===== config.mk =====
export PLATFORM = asap7
export DESIGN_NAME = dmem_access_unit_flat
export DESIGN_NICKNAME = d
export VERILOG_FILES = /design/src/rtl/dmem_bus_if.sv /design/src/rtl/dmem_access_unit.sv /design/src/flat_wrapper.sv
export SDC_FILE = /design/constraint.sdc
export NUM_CORES = 1
export LEC_CHECK = 0
export ABC_AREA = 1
export BUFFER_PORTS_ARGS = -buffer_cell BUFx2_ASAP7_75t_R
export CORE_MARGIN = 2
export CORE_UTILIZATION = 46
export CORNER = TC
export DETAILED_ROUTE_END_ITERATION = 6
export PLACE_DENSITY = 0.79
export SYNTH_ARGS = -nofsm -noshare
export SYNTH_HDL_FRONTEND = slang
export SYNTH_SLANG_ARGS = --single-unit

===== constraint.sdc =====
# times in ps, capacitances in fF
create_clock -name clk -period 300 [get_ports clk]
set_clock_uncertainty 10 [all_clocks]
set_input_delay 90 -clock clk [delete_from_list [all_inputs] [get_ports clk]]
set_output_delay 90 -clock clk [all_outputs]
set_load 1 [all_outputs]

===== src/rtl/dmem_bus_if.sv =====
// Data-memory bus between the Stage 2 access unit and data memory.
// Request channel : mem_req_valid / mem_req_ready handshake carrying
//                   mem_addr, mem_we, mem_wmask, mem_wdata.
// Response channel: mem_resp_valid qualifies mem_rdata (loads only).
// The master modport belongs to the access unit; the slave modport belongs to memory.
interface dmem_bus_if;
   logic        mem_req_valid;
   logic        mem_req_ready;
   logic [31:0] mem_addr;
   logic        mem_we;
   logic [3:0]  mem_wmask;
   logic [31:0] mem_wdata;
   logic        mem_resp_valid;
   logic [31:0] mem_rdata;

   modport master (
      output mem_req_valid, mem_addr, mem_we, mem_wmask, mem_wdata,
      input  mem_req_ready, mem_resp_valid, mem_rdata
   );

   modport slave (
      input  mem_req_valid, mem_addr, mem_we, mem_wmask, mem_wdata,
      output mem_req_ready, mem_resp_valid, mem_rdata
   );
endinterface


===== src/rtl/dmem_access_unit.sv =====
// Stage 2 data-memory access unit.
// Decodes the Stage 2 instruction, issues one aligned load or store per
// instruction over the request channel, waits for the load response, and
// stalls the pipeline until the access finishes. The captured load word is
// handed to Stage 3 unshifted on raw_dmem; Stage 3 extracts bytes/halves.
// Ports:
//   clk, reset      : clock, synchronous active-high reset
//   stage2_inst     : instruction in Stage 2 (opcode and funct3 decoded here)
//   stage2_valid    : Stage 2 holds a live instruction
//   stage2_alu_out  : effective address
//   stage2_rs2      : store source data
//   bus             : data-memory bus (master side)
//   raw_dmem        : last captured load word (or ERR_DATA after a load timeout)
//   stall           : freeze PC and Stage 1/2 registers
//   misaligned      : one-cycle pulse, the cycle after a misaligned access is seen
//   bus_err         : one-cycle pulse when an access is abandoned on timeout
module dmem_access_unit #(
   parameter int          TIMEOUT_CYCLES = 64,
   parameter logic [31:0] ERR_DATA       = 32'h0000_0000
) (
   input  logic        clk,
   input  logic        reset,
   input  logic [31:0] stage2_inst,
   input  logic        stage2_valid,
   input  logic [31:0] stage2_alu_out,
   input  logic [31:0] stage2_rs2,
   dmem_bus_if.master  bus,
   output logic [31:0] raw_dmem,
   output logic        stall,
   output logic        misaligned,
   output logic        bus_err
);

   localparam int         CW       = $clog2(TIMEOUT_CYCLES) + 1;
   localparam logic [6:0] OP_LOAD  = 7'b0000011;
   localparam logic [6:0] OP_STORE = 7'b0100011;

   typedef enum logic [1:0] {IDLE, REQ, WAIT, DONE} state_t;

   state_t        state;
   state_t        next_state;

   logic [6:0]    opcode;
   logic [2:0]    funct3;
   logic [1:0]    size;
   logic          is_load;
   logic          is_store;
   logic          is_mem;
   logic          mis_det;
   logic          trigger;

   logic [3:0]    fmt_wmask;
   logic [31:0]   fmt_wdata;

   logic [CW-1:0] tmo_cnt;
   logic          expired;

   logic          req_valid;
   logic          take_resp;
   logic          timeout;

   logic [31:0]   addr_q;
   logic          we_q;
   logic [3:0]    wmask_q;
   logic [31:0]   wdata_q;

   logic          unused_inst_bits;

   assign unused_inst_bits = ^{stage2_inst[31:15], stage2_inst[11:7]};

   // Decode the Stage 2 instruction into load/store, access size and
   // alignment. Illegal funct3 values fall out as non-memory instructions,
   // so they never stall and never flag misalignment. A trigger is only
   // possible from IDLE, which is what keeps DONE from re-issuing the same
   // instruction while the pipeline advances past it.
   always_comb begin
      opcode   = stage2_inst[6:0];
      funct3   = stage2_inst[14:12];
      size     = funct3[1:0];
      is_load  = 1'b0;
      is_store = 1'b0;
      mis_det  = 1'b0;
      if (opcode == OP_LOAD) begin
         case (funct3)
            3'd0, 3'd1, 3'd2, 3'd4, 3'd5: is_load = 1'b1;
            default:                      is_load = 1'b0;
         endcase
      end
      if (opcode == OP_STORE) begin
         case (funct3)
            3'd0, 3'd1, 3'd2: is_store = 1'b1;
            default:          is_store = 1'b0;
         endcase
      end
      is_mem = is_load | is_store;
      case (size)
         2'd1:    mis_det = stage2_alu_out[0];
         2'd2:    mis_det = (stage2_alu_out[1:0] != 2'b00);
         default: mis_det = 1'b0;
      endcase
      trigger = (state == IDLE) && stage2_valid && is_mem && !mis_det;
   end

   // Store formatting: the byte/half is replicated across every lane and
   // the write mask selects the lane(s) chosen by the low address bits.
   // Loads never write, so their mask and data are zero.
   always_comb begin
      fmt_wmask = 4'b0000;
      fmt_wdata = 32'h0000_0000;
      if (is_store) begin
         case (size)
            2'd0: begin
               fmt_wmask = 4'b0001 << stage2_alu_out[1:0];
               fmt_wdata = {4{stage2_rs2[7:0]}};
            end
            2'd1: begin
               fmt_wmask = 4'b0011 << stage2_alu_out[1:0];
               fmt_wdata = {2{stage2_rs2[15:0]}};
            end
            default: begin
               fmt_wmask = 4'hF;
               fmt_wdata = stage2_rs2;
            end
         endcase
      end
   end

   assign expired = (tmo_cnt >= CW'(TIMEOUT_CYCLES - 1));

   // State register for the access sequencer.
   always_ff @(posedge clk) begin
      if (reset) begin
         state <= IDLE;
      end else begin
         state <= next_state;
      end
   end

   // Next-state and control decode. A handshake or a response seen in the
   // expiry cycle completes normally; the timeout only fires when neither
   // arrived. Responses are ignored outside WAIT, including the handshake
   // cycle itself.
   always_comb begin
      next_state = state;
      stall      = 1'b0;
      req_valid  = 1'b0;
      take_resp  = 1'b0;
      timeout    = 1'b0;
      case (state)
         IDLE: begin
            if (trigger) begin
               stall      = 1'b1;
               next_state = REQ;
            end
         end
         REQ: begin
            stall     = 1'b1;
            req_valid = 1'b1;
            if (bus.mem_req_ready) begin
               next_state = we_q ? DONE : WAIT;
            end else if (expired) begin
               timeout    = 1'b1;
               next_state = DONE;
            end
         end
         WAIT: begin
            stall = 1'b1;
            if (bus.mem_resp_valid) begin
               take_resp  = 1'b1;
               next_state = DONE;
            end else if (expired) begin
               timeout    = 1'b1;
               next_state = DONE;
            end
         end
         DONE: begin
            next_state = IDLE;
         end
         default: begin
            next_state = IDLE;
         end
      endcase
   end

   // Request fields are captured on the trigger and held untouched until
   // the next trigger, so they stay stable for the whole REQ phase. The
   // timeout counter restarts on each trigger and counts REQ/WAIT cycles.
   // raw_dmem only moves on a completed or abandoned load.
   always_ff @(posedge clk) begin
      if (reset) begin
         addr_q     <= 32'h0000_0000;
         we_q       <= 1'b0;
         wmask_q    <= 4'b0000;
         wdata_q    <= 32'h0000_0000;
         tmo_cnt    <= '0;
         raw_dmem   <= 32'h0000_0000;
         misaligned <= 1'b0;
         bus_err    <= 1'b0;
      end else begin
         misaligned <= (state == IDLE) && stage2_valid && is_mem && mis_det;
         bus_err    <= timeout;
         if (trigger) begin
            addr_q  <= {stage2_alu_out[31:2], 2'b00};
            we_q    <= is_store;
            wmask_q <= fmt_wmask;
            wdata_q <= fmt_wdata;
            tmo_cnt <= '0;
         end else if ((state == REQ) || (state == WAIT)) begin
            tmo_cnt <= tmo_cnt + CW'(1);
         end
         if (take_resp) begin
            raw_dmem <= bus.mem_rdata;
         end else if (timeout && !we_q) begin
            raw_dmem <= ERR_DATA;
         end
      end
   end

   assign bus.mem_req_valid = req_valid;
   assign bus.mem_addr      = addr_q;
   assign bus.mem_we        = we_q;
   assign bus.mem_wmask     = wmask_q;
   assign bus.mem_wdata     = wdata_q;

endmodule


===== src/flat_wrapper.sv =====
// flat-port wrapper written by rule: the top's interface ports become plain ports
module dmem_access_unit_flat 
#(
   parameter int          TIMEOUT_CYCLES = 64,
   parameter logic [31:0] ERR_DATA       = 32'h0000_0000
)
  (clk, reset, stage2_inst, stage2_valid, stage2_alu_out, stage2_rs2, raw_dmem, stall, misaligned, bus_err, bus_mem_req_valid, bus_mem_addr, bus_mem_we, bus_mem_wmask, bus_mem_wdata, bus_mem_req_ready, bus_mem_resp_valid, bus_mem_rdata);
  dmem_bus_if bus_i ();
  input  logic clk;
  input  logic reset;
  input  logic [31:0] stage2_inst;
  input  logic stage2_valid;
  input  logic [31:0] stage2_alu_out;
  input  logic [31:0] stage2_rs2;
  output logic [31:0] raw_dmem;
  output logic stall;
  output logic misaligned;
  output logic bus_err;
  output wire logic [$bits(bus_i.mem_req_valid)-1:0] bus_mem_req_valid;
  output wire logic [$bits(bus_i.mem_addr)-1:0] bus_mem_addr;
  output wire logic [$bits(bus_i.mem_we)-1:0] bus_mem_we;
  output wire logic [$bits(bus_i.mem_wmask)-1:0] bus_mem_wmask;
  output wire logic [$bits(bus_i.mem_wdata)-1:0] bus_mem_wdata;
  input wire logic [$bits(bus_i.mem_req_ready)-1:0] bus_mem_req_ready;
  input wire logic [$bits(bus_i.mem_resp_valid)-1:0] bus_mem_resp_valid;
  input wire logic [$bits(bus_i.mem_rdata)-1:0] bus_mem_rdata;
  assign bus_mem_req_valid = bus_i.mem_req_valid;
  assign bus_mem_addr = bus_i.mem_addr;
  assign bus_mem_we = bus_i.mem_we;
  assign bus_mem_wmask = bus_i.mem_wmask;
  assign bus_mem_wdata = bus_i.mem_wdata;
  assign bus_i.mem_req_ready = bus_mem_req_ready;
  assign bus_i.mem_resp_valid = bus_mem_resp_valid;
  assign bus_i.mem_rdata = bus_mem_rdata;
  dmem_access_unit #(.TIMEOUT_CYCLES(TIMEOUT_CYCLES), .ERR_DATA(ERR_DATA)) u_core (.clk(clk), .reset(reset), .stage2_inst(stage2_inst), .stage2_valid(stage2_valid), .stage2_alu_out(stage2_alu_out), .stage2_rs2(stage2_rs2), .bus(bus_i), .raw_dmem(raw_dmem), .stall(stall), .misaligned(misaligned), .bus_err(bus_err));
endmodule

# == Yosys cells after proc, flatten, opt, wreduce, memory -nomap -nowiden ==
# Index checks and enable logic that the tools add are counted.
# word_totals
reg_bits,110
out_inout_bits,105
# classes
muxes,26
n_addsub,1
order_cmp,1
n_bitwise,1
n_reduce_logical,17
shift,2
eq_ne,12
# ops
cell,count
$mux 32,3
$pmux 32 s2,1
$mux 1,12
$mux 2,4
$pmux 2 s4,1
$pmux 4 s2,1
$add 7x1->7 const B,1
$eq 7x2->1 const B,1
$eq 7x6->1 const B,1
$ge 7x6->1 const B,1
$eq 2x2->1 const B,3
$eq 3x3->1 const B,2
$pmux 1 s2,3
$logic_and 1x1->1,5
$reduce_or 5->1,1
$eq 2x1->1 const B,2
$logic_not 2->1,2
$mux 4,1
$reduce_bool 2->1,2
$reduce_or 2->1,2
$shl 1x2->4 const A,1
$shl 2x2->4 const A,1
$eq 3x1->1 const B,1
$eq 3x2->1 const B,1
6 further kinds,7

# == Logic depth before layout (Yosys ltp) ==
# Gate-level depths: netlist (run 1).
# depth
depth_word,9
mapped_depth,9

# == Least setup slack after synthesis (run 1) ==
# OpenSTA, ideal clock, no wires.
# synth_timing
path_kind,input port to flip-flop
startpoint,input port stage2_inst[13]
endpoint,register u_core.tmo_cnt[3]
setup_ps,20.3
path_stages,8
slack_ps,-6.4
t_arrival_ps,276.1
cell_sequence,BUFx3 -> INVx2 -> NAND2x1 -> OAI22x1 -> INVx1 -> AOI21x1 -> BUFx3 -> AND3x1
# synth_between
elab_chain_len,8
word_cells_on_any_way,19
cone_classes,eq/ne: 6; mux: 5; bitwise: 1; reduce/logical: 7
# synth_lines
element,line,text
"start, declared",flat_wrapper.sv:11,input logic [31:0] stage2_inst;
$eq 3x3->1 (tied with other cells),dmem_access_unit.sv:84,case (funct3)
$reduce_or 5->1 / $reduce_or 3->1 (equally long branches),"dmem_access_unit.sv:84, dmem_access_unit.sv:90",
"$mux 1, on equally long branches","dmem_access_unit.sv:84, dmem_access_unit.sv:90",
"$mux 1, on equally long branches","dmem_access_unit.sv:83, dmem_access_unit.sv:89",
$or 1x1->1,dmem_access_unit.sv:95,is_mem = is_load | is_store;
$logic_and 1x1->1,dmem_access_unit.sv:101,trigger = (state == IDLE) && stage2_valid && is_mem && !mis_det;
$logic_and 1x1->1 (*),dmem_access_unit.sv:101,
$reduce_or 2->1 (no source line) (*),--,
"end signal, assigned",dmem_access_unit.sv:209,tmo_cnt <= tmo_cnt + CW'(1);
"end, declared",dmem_access_unit.sv:55,logic [CW-1:0] tmo_cnt;
# Mark *: on every way between the ends. The rest lies on a longest branch, timed or not.
# A chain may end at the register's enable or synchronous reset.

# == Final worst setup path (run 1) ==
# layout_timing
startpoint,register u_core.state[1]
endpoint,output port stall
# layout_between
elab_chain_len,6
word_cells_on_any_way,9
cone_classes,eq/ne: 2; mux: 2; reduce/logical: 5
# layout_lines
element,line,text
"start, declared",dmem_access_unit.sv:40,state_t state;
"start signal, assigned",dmem_access_unit.sv:135,state <= next_state;
$logic_not 2->1,"dmem_access_unit.sv:101, dmem_access_unit.sv:149",
$logic_and 1x1->1 (3 in a row),dmem_access_unit.sv:101,
$mux 1,dmem_access_unit.sv:151,if (trigger) begin
$pmux 1 s2 (*),dmem_access_unit.sv:149,case (state)
"end, declared",flat_wrapper.sv:16,output logic stall;
# Marks and branches as above.

==> out/qor.yml, run 1 <==
hold_buffers: 0
hp-start: "stage2_alu_out[15]"
rsz0062_at_grt: "yes"
die-height_um: 17.2
diodes: 0
cp.buffers_inverters: 1
place_ws_ps: -16.5
yosys_warnings: 1
power.leakage_nw: 103
drive_above_1_share: 0.345
setup.worst_path.class: "reg2out"
max_slew_margin: 0.545
start_kind: "flop"
synth_cell_types: 23
fin_crit_sh: 1.13
fin_crit_ps: 339
wl_um: 1830
path_clk_slew_ps: 30
std_cell_rows: 48
area_growth_pct: 28.7
insertion_delay_ps: 67
die-width_um: 17.2
finalSetupViolations: 2
gp_congestion: 0.574
drt-vias-per-instance: 6.02
max_clock_freq_mhz: 2950
setup_slack_ps: -39.0
first_global_vias: 5536
ir_drop_v: 0.00354
wl_per_cell_um: 1.88
num_vias: 5866
start_util: 0.470
whs_ps: 27.1
synth-seq-cells: 110
dp_hpwl_um: 1490
fin_nets: 1009
holdCritPathClass: "in2reg"
crit_top_cell: "NAND2x1"
drv_cap: 0
m2_length_um: 662
clock-sinks: 110
p_per_area_mw_per_mm2: 7710
netlist_area_um2: 79.9
yosysSeqAreaShare: 0.402
firstDrtPassIters: 4
layout_commonest_cell: "BUFx2"
syn_area_per_cell_um2: 0.124
final_cell_mix: "212 x BUFx2, 154 x INVx1, 110 x DFFHQNx1, 93 x NAND2x1, 75 x AOI21x1"
slew_viol_final: 0
coreArea_um2: 170
wl_m4_um: 233
antenna_left: 0
ios: 238
m3_length_um: 735
endpoint_kind: "output port"
die_area_um2: 295
syn_inst: 644
cts_buffers: 9
route.detailed.drc: 0
grt_use_total: 0.0751
worstReg2RegStart: "u_core.state[1]$_SDFFE_PP0P_"
violations: "setup timing"
grt_pass1_wl_um: 2840
io_buffers: 213
cp_slowest_cell: "DFFHQNx1"
cp.required_ps: 200
gr-total-overflow: 0
cpPeakStageDelay_ps: 59
crit_family: "flip-flops"
drt_first_iter_violations: 65
grt_max_degree: 35
outcome: "complete, but fails checks"
crit_start: "u_core.state[1]$_SDFFE_PP0P_"
cts_tree: "built"
worst-path-max-fanout: 2
arrival_ps: 239
root_buffer: "BUFx4"
cts.path.max_buffers: 2
path_cells: "NAND2x1, AOI21x1, NAND2x1, NOR2x1, AO21x1, BUFx3"
h-tree-depth: 3
timing_hold_violations_final: 0
tightest_slew_ps: 146
power by group:
group | total, mW | internal (mW) | switching (mW)
Clock | 0.280 | 0.139 | 0.140
Sequential | 0.432 | 0.431 | 0.000204
Combinational | 0.0815 | 0.0373 | 0.0441
Total | 0.793 | 0.608 | 0.185
cell families (layout without fill, tap and decap cells):
| family | after synthesis | after routing | share of synthesized area |
|---|---|---|---|
| flops | 110 | 110 | 0.402 |
| xor+xnor | 1 | 1 | 0.00201 |
| compound gates | 168 | 168 | 0.252 |
| buf+inv | 194 | 428 | 0.123 |
| simple gates | 170 | 170 | 0.221 |
| other cells | 1 | 2 | 0.000548 |
path summary, 6_finish.rpt:
| kind | end | slack [ps] | cells after the start |
|---|---|---|---|
| worst max-delay path | stall | -39 | 6 |
| worst min-delay path | u_core.bus.mem_addr[15]$_SDFFE_PP0P_ | 27 | 3 |
| worst max register to register | u_core.raw_dmem[27]$_SDFFE_PP0P_ | 17 | 10 |
| worst min register to register | u_core.bus.mem_we$_SDFFE_PP0P_ | 54 | 1 |
synth_stat cells, drive strengths merged:
library cell | n | area share
AND2 | 9 | 0.0099
AOI221 | 8 | 0.020
AND3 | 11 | 0.012
OAI21 | 71 | 0.10
BUF | 36 | 0.037
OR2 | 3 | 0.0033
OAI22 | 1 | 0.0018
NAND2 | 95 | 0.10
OR3 | 3 | 0.0033
NOR2 | 14 | 0.015
NAND3 | 34 | 0.068
INV | 158 | 0.087
DFFHQN | 110 | 0.40
AO21 | 1 | 0.0011
AOI21 | 75 | 0.11
TIELO | 1 | 0.00055
XNOR2 | 1 | 0.0020
NOR3 | 1 | 0.0037
OA21 | 12 | 0.015
worst reg2reg max path, stage by stage, from the launching register on:
cell      delay [ps]
DFFHQNx1          60
BUFx3             24
BUFx6f            18
BUFx3             17
NAND2x1           10
OAI21x1           10
NOR2x1            15
NAND3x1           26
BUFx24            39
NAND3x1           27
AOI21x1           14
final cells by class:
type | count | area [um^2]
Clock buffer | 13 | 2.07
Clock inverter | 1 | 0.0729
Fill cell | 915 | 67.3
Inverter | 158 | 7.01
Multi-Input combinational cell | 339 | 38.0
Sequential cell | 110 | 32.1
Tap cell | 96 | 2.80
Tie cell | 2 | 0.0875
Timing Repair Buffer | 256 | 20.7
flip-flops by register name (all words and copies together), names as in the netlist:
register and flops:
u_core.bus.mem_wmask 4, u_core.bus.mem_addr 30, u_core.raw_dmem 32, u_core.misaligned 1, u_core.bus.mem_wdata 32, u_core.state 2
u_core.bus.mem_we 1, u_core.bus_err 1, u_core.tmo_cnt 7
metrics by stage:
stage / instances / setup TNS, ps / util / instance area (um^2) / total power, mW
final: 975 / -45.2 / 0.604 / 103 / 0.793
after global routing: 975 / -73.3 / 0.604 / 103 / 0.814
after CTS: 972 / -59.1 / 0.602 / 102 / 0.799
after detailed placement: 953 / -756 / 0.587 / 99.8 / 0.532
after global placement: 953 / -676 / 0.587 / 99.8 / 0.532
after floorplan: 645 / -0.942 / - / 80.0 / 0.495
timing repair:
action | CTS | global route
setup buffers | 5 | 4
resized for setup | 6 | 4
hold endpoints to repair | 0 | 0
pin swaps | 2 | 1
setup endpoints to repair | 2 | 2
per-layer routing:
layer  up-vias  share of wire  track usage
M1        2433              -            -
M3         357           0.40        0.126
M5           2           0.11       0.0533
M7           -              0            0
M6           0              0            0
M4         147           0.13       0.0470
M2        2927           0.36        0.148
Power figures use the tool's default switching activity.
==> inputs of run 2 (changes only) <==
Settings changed: CTS_BUF_LIST set to BUFx4_ASAP7_75t_R BUFx8_ASAP7_75t_R BUFx16f_ASAP7_75t_R.
==> out/qor.yml, run 2 (synthesis results as in run 1) <==
post-route-util: 0.602  # -0.00206
die_area_um2: 295  # unchanged
whs_ps: 27.2  # +0.0220 ps
io_buffers: 213  # unchanged
wl_um: 1830  # -0.27%
fin_crit_ps: 339  # -0.148 ps
cts.path.max_buffers: 2  # unchanged
fillers: 915  # unchanged
endpoint_kind: "output port"
cts_buffers: 9  # unchanged
firstDrtPassIters: 4  # unchanged
tightest_slew_ps: 144  # -1.39 ps
grt_pass1_wl_um: 2840  # about the same
h-tree-depth: 3  # unchanged
outcome: "complete, but fails checks"
dp_hpwl_um: 1490  # unchanged
diodes: 0  # unchanged
start_kind: "flop"
finalSetupViolations: 2  # unchanged
start_util: 0.470  # unchanged
root_buffer: "BUFx4"
place_ws_ps: -16.5  # unchanged
route.detailed.drc: 0  # unchanged
worst-path-max-fanout: 2  # unchanged
clock-sinks: 110  # unchanged
p_total_mw: 0.760  # -4.1%
cts_tree: "built"
max_clock_freq_mhz: 2950  # about the same
antenna_left: 0  # unchanged
insertion_delay_ps: 67  # about the same
m2_length_um: 662  # unchanged
layout_commonest_cell: "BUFx2"
gr-total-overflow: 0  # unchanged
power.leakage_nw: 102  # -0.60%
fin_crit_sh: 1.13  # about the same
drive_above_1_share: 0.345  # unchanged
drt_first_iter_violations: 65  # unchanged
drt-vias-per-instance: 6.01  # -0.14%
first_global_vias: 5539  # +0.054%
regArea_um2: 32.1  # unchanged
setup.worst_path.class: "reg2out"
ios: 238  # unchanged
max_slew_margin: 0.550  # +0.00434
m3_length_um: 732  # -0.41%
violations: "setup timing"
drv_cap: 0  # unchanged
arrival_ps: 239  # about the same
p_per_area_mw_per_mm2: 7420  # -3.8%
area_growth_pct: 28.3
ir_drop_v: 0.00305  # -14%
timing_hold_violations_final: 0  # unchanged
grt_max_degree: 35  # unchanged
fin_nets: 1009  # unchanged
die-height_um: 17.2  # unchanged
path_clk_slew_ps: 30  # about the same
multi_input_area_um2: 38.0  # unchanged
slew_viol_final: 0  # unchanged
gp_congestion: 0.574  # unchanged
coreArea_um2: 170  # unchanged
final_cell_mix: "211 x BUFx2, 154 x INVx1, 110 x DFFHQNx1, 93 x NAND2x1, 75 x AOI21x1"
wl_per_cell_um: 1.87  # -0.27%
cp.required_ps: 200  # about the same
setup_slack_ps: -38.8  # +0.148 ps
num_vias: 5858  # -0.14%
std_cell_rows: 48  # unchanged
die-width_um: 17.2  # unchanged
wl_m4_um: 231  # -0.86%
rsz0062_at_grt: "yes"
grt_use_total: 0.0749  # -0.000115
holdCritPathClass: "in2reg"
==> run 2: cell count changes in the layout (fill, tap and decap cells not counted), sizes merged <==
| cell | delta |
|---|---|
| BUF | -1 |
| INV | +1 |
==> run 2: cell type report <==
type	instances	share of cell area
clock buffer	12	0.0162
timing repair buffer	256	0.202
clock inverter	2	0.00128
sequential	110	0.313
tap	96	0.0273
tie	2	0.000854
multi-input combinational	339	0.371
inverter	158	0.0685
==> run 2: power by group <==
group / total, mW / switching [mW] / internal (mW)
logic: 0.0815 / 0.0441 / 0.0373
registers: 0.432 / 0.000204 / 0.431
clock network: 0.247 / 0.140 / 0.108
==> run 2: repair_timing <==
item / 4_1_cts / 5_1_grt
setup endpoints to repair: 2 / 2
setup buffers: 5 / 4
hold buffers: 0 / 0
pin swaps: 2 / 1
resized for setup: 6 / 4
==> run 2: final timing paths <==
| path | startpoint | end | slack [ps] | depth (start not counted) |
|---|---|---|---|---|
| worst max register to register | u_core.state[1]$_SDFFE_PP0P_ | u_core.raw_dmem[27]$_SDFFE_PP0P_ | 17 | 10 |
| worst max-delay path | u_core.state[1]$_SDFFE_PP0P_ | stall | -39 | 6 |
| worst min register to register | u_core.bus.mem_we$_SDFFE_PP0P_ | u_core.bus.mem_we$_SDFFE_PP0P_ | 53 | 1 |
| worst min-delay path | stage2_alu_out[15] | u_core.bus.mem_addr[15]$_SDFFE_PP0P_ | 27 | 3 |
==> run 2: metrics by stage <==
step	instance area [um^2]	cells	TNS [ps]
after floorplan	80.0	645	-0.942
after global placement	99.8	953	-676
after detailed placement	99.8	953	-756
after CTS	102	972	-59.0
after global routing	102	975	-73.1
final	102	975	-45.1
==> run 2: critical path, stage by stage (launching register included) <==
cell and delay (ps):
DFFHQNx1 59, NAND2x1 26, AOI21x1 14, NAND2x1 16, NOR2x1 15, AO21x1 23
BUFx3 19
==> run 2: per-layer routing <==
layer  vias to the layer above  global-route usage  part of all wire
M7                           -                   0                 0
M6                           0                   0                 0
M5                           2              0.0533              0.11
M4                         147              0.0466              0.13
M3                         340               0.126              0.40
M2                        2936               0.148              0.36
M1                        2433                   -                 -
==> inputs of run 3 (changes only) <==
Settings changed: TNS_END_PERCENT set to 20.
==> out/qor.yml, run 3 (synthesis results as in run 1) <==
outcome: "complete, but fails checks"
violations: "setup timing"
setup_slack_ps: -39.0  # -0.127 ps
power.leakage_nw: 101  # -1.3%
insertion_delay_ps: 67  # about the same
regArea_um2: 32.1  # unchanged
rrSetupSlack_ps: 29  # +12 ps
arrival_ps: 239  # about the same
crit_top_cell: "NAND2x1"
fin_crit_ps: 339  # +0.127 ps
grt_max_degree: 35  # unchanged
io_buffers: 213  # unchanged
hp-start: "stage2_alu_out[15]"
cpPeakStageDelay_ps: 59  # about the same
cp_slowest_cell: "DFFHQNx1"
ios: 238  # unchanged
hold_path_depth: 3  # unchanged
fin_area_um2: 102  # -0.50%
die_area_um2: 295  # unchanged
fin_crit_sh: 1.13  # about the same
slew_viol_final: 0  # unchanged
start_util: 0.470  # unchanged
grt_pass1_wl_um: 2820  # -0.46%
crit_start: "u_core.state[1]$_SDFFE_PP0P_"
cts.path.max_buffers: 2  # unchanged
cts_buffers: 9  # unchanged
fillers: 914  # -0.11%
cts_tree: "built"
antenna_left: 0  # unchanged
path_clk_slew_ps: 30  # about the same
drive_above_1_share: 0.341  # -0.00414
timing_hold_violations_final: 0  # unchanged
gr-total-overflow: 0  # unchanged
num_vias: 5833  # -0.43%
cp.required_ps: 200  # about the same
diodes: 0  # unchanged
first_global_vias: 5506  # -0.60%
h-tree-depth: 3  # unchanged
firstDrtPassIters: 4  # unchanged
clock-sinks: 110  # unchanged
max_clock_freq_mhz: 2950  # about the same
die-height_um: 17.2  # unchanged
setup.worst_path.class: "reg2out"
hold_buffers: 0  # unchanged
area_growth_pct: 27.6
rsz0062_at_grt: "yes"
worst-path-max-fanout: 2  # unchanged
grt_use_total: 0.0746  # -0.000298
crit_family: "flip-flops"
endpoint_kind: "output port"
place_area_um2: 99.8  # unchanged
die-width_um: 17.2  # unchanged
route.detailed.drc: 0  # unchanged
drv_cap: 0  # unchanged
holdCritPathClass: "in2reg"
max_slew_margin: 0.522  # -0.0273
ir_drop_v: 0.00305  # about the same
drt-vias-per-instance: 6.01  # about the same
rr_endpoint: "u_core.raw_dmem[27]$_SDFFE_PP0P_"
finalSetupViolations: 2  # unchanged
wl_per_cell_um: 1.88  # +0.19%
whs_endpoint: "u_core.bus.mem_addr[15]$_SDFFE_PP0P_"
std_cell_rows: 48  # unchanged
wl_um: 1820  # -0.22%
dp.cells: 953  # unchanged
cp.buffers_inverters: 1  # unchanged
root_buffer: "BUFx4"
fin_cells: 971  # -0.41%
drt_first_iter_violations: 67  # +3.1%
p_per_area_mw_per_mm2: 7460  # +0.45%
final_cell_mix: "212 x BUFx2, 154 x INVx1, 110 x DFFHQNx1, 93 x NAND2x1, 75 x AOI21x1"
start_kind: "flop"
coreArea_um2: 170  # unchanged
gp_congestion: 0.574  # unchanged
tightest_slew_ps: 153  # +8.75 ps
r2r_cells: 7  # -3
multi_input_area_um2: 38.0  # -0.15%
fin_nets: 1005  # -0.40%
dp_hpwl_um: 1490  # unchanged
path_cells: "NAND2x1, AOI21x1, NAND2x1, NOR2x1, AO21x1, BUFx3"
worstReg2RegStart: "u_core.tmo_cnt[0]$_SDFFE_PP0P_"
layout_commonest_cell: "BUFx2"
==> run 3: cell types whose count changed in the layout (fill, tap and decap cells not counted), sizes merged <==
cell / change
BUF: -4
==> run 3: routing by layer <==
layer	vias up	wire length (um)	GRT usage
M2	2906	658	0.148
M5	2	202	0.0533
M1	2425	-	-
M3	352	723	0.124
M6	0	0	0
M4	148	238	0.0471
M7	-	0	0
==> run 3: what timing repair did <==
action / in CTS / in global routing
setup buffers: 3 / 1
setup endpoints to repair: 2 / 2
pin swaps: 1 / 1
gates resized for setup: 2 / 0
==> run 3: tightest hold or removal path: stages <==
cell	delay, ps
BUFx2	15
INVx1	8
AOI21x1	9
==> run 3: cell type report <==
class | count | share of cell area
clock inverter | 2 | 0.00129
sequential | 110 | 0.315
inverter | 158 | 0.0685
multi-input combinational | 339 | 0.372
timing repair buffer | 252 | 0.199
tap | 96 | 0.0275
tie | 2 | 0.000858
clock buffer | 12 | 0.0163
==> run 3: metrics by stage <==
stage	hold slack, ps	utilization	setup WS [ps]	power, mW	TNS [ps]
2_1_floorplan	51.4	-	-0.314	0.495	-0.942
3_3_place_gp	54.6	0.587	-15.2	0.532	-676
3_5_place_dp	54.4	0.587	-16.5	0.532	-756
4_1_cts	23.8	0.599	-45.4	0.767	-72.8
5_1_grt	21.6	0.599	-55.0	0.782	-90.3
6_report	27.2	0.599	-39.0	0.760	-62.4
==> run 3: worst max path at each step <==
stage	endpoint	slack, ps	cells after the start
3_3_place_gp	stall	-15	7
5_1_grt	stall	-55	6
2_1_floorplan	u_core.tmo_cnt[3]$_SDFFE_PP0P_	-0.3	8
3_5_place_dp	stall	-17	7
4_1_cts	stall	-45	6
6_report	stall	-39	6
==> run 3: power breakdown <==
part | switching (mW) | leakage [nW] | internal [mW] | total, mW
registers | 0.000204 | 24.0 | 0.431 | 0.432
clock network | 0.139 | 2.34 | 0.108 | 0.247
logic | 0.0440 | 74.7 | 0.0372 | 0.0813
total | 0.184 | 101 | 0.576 | 0.760
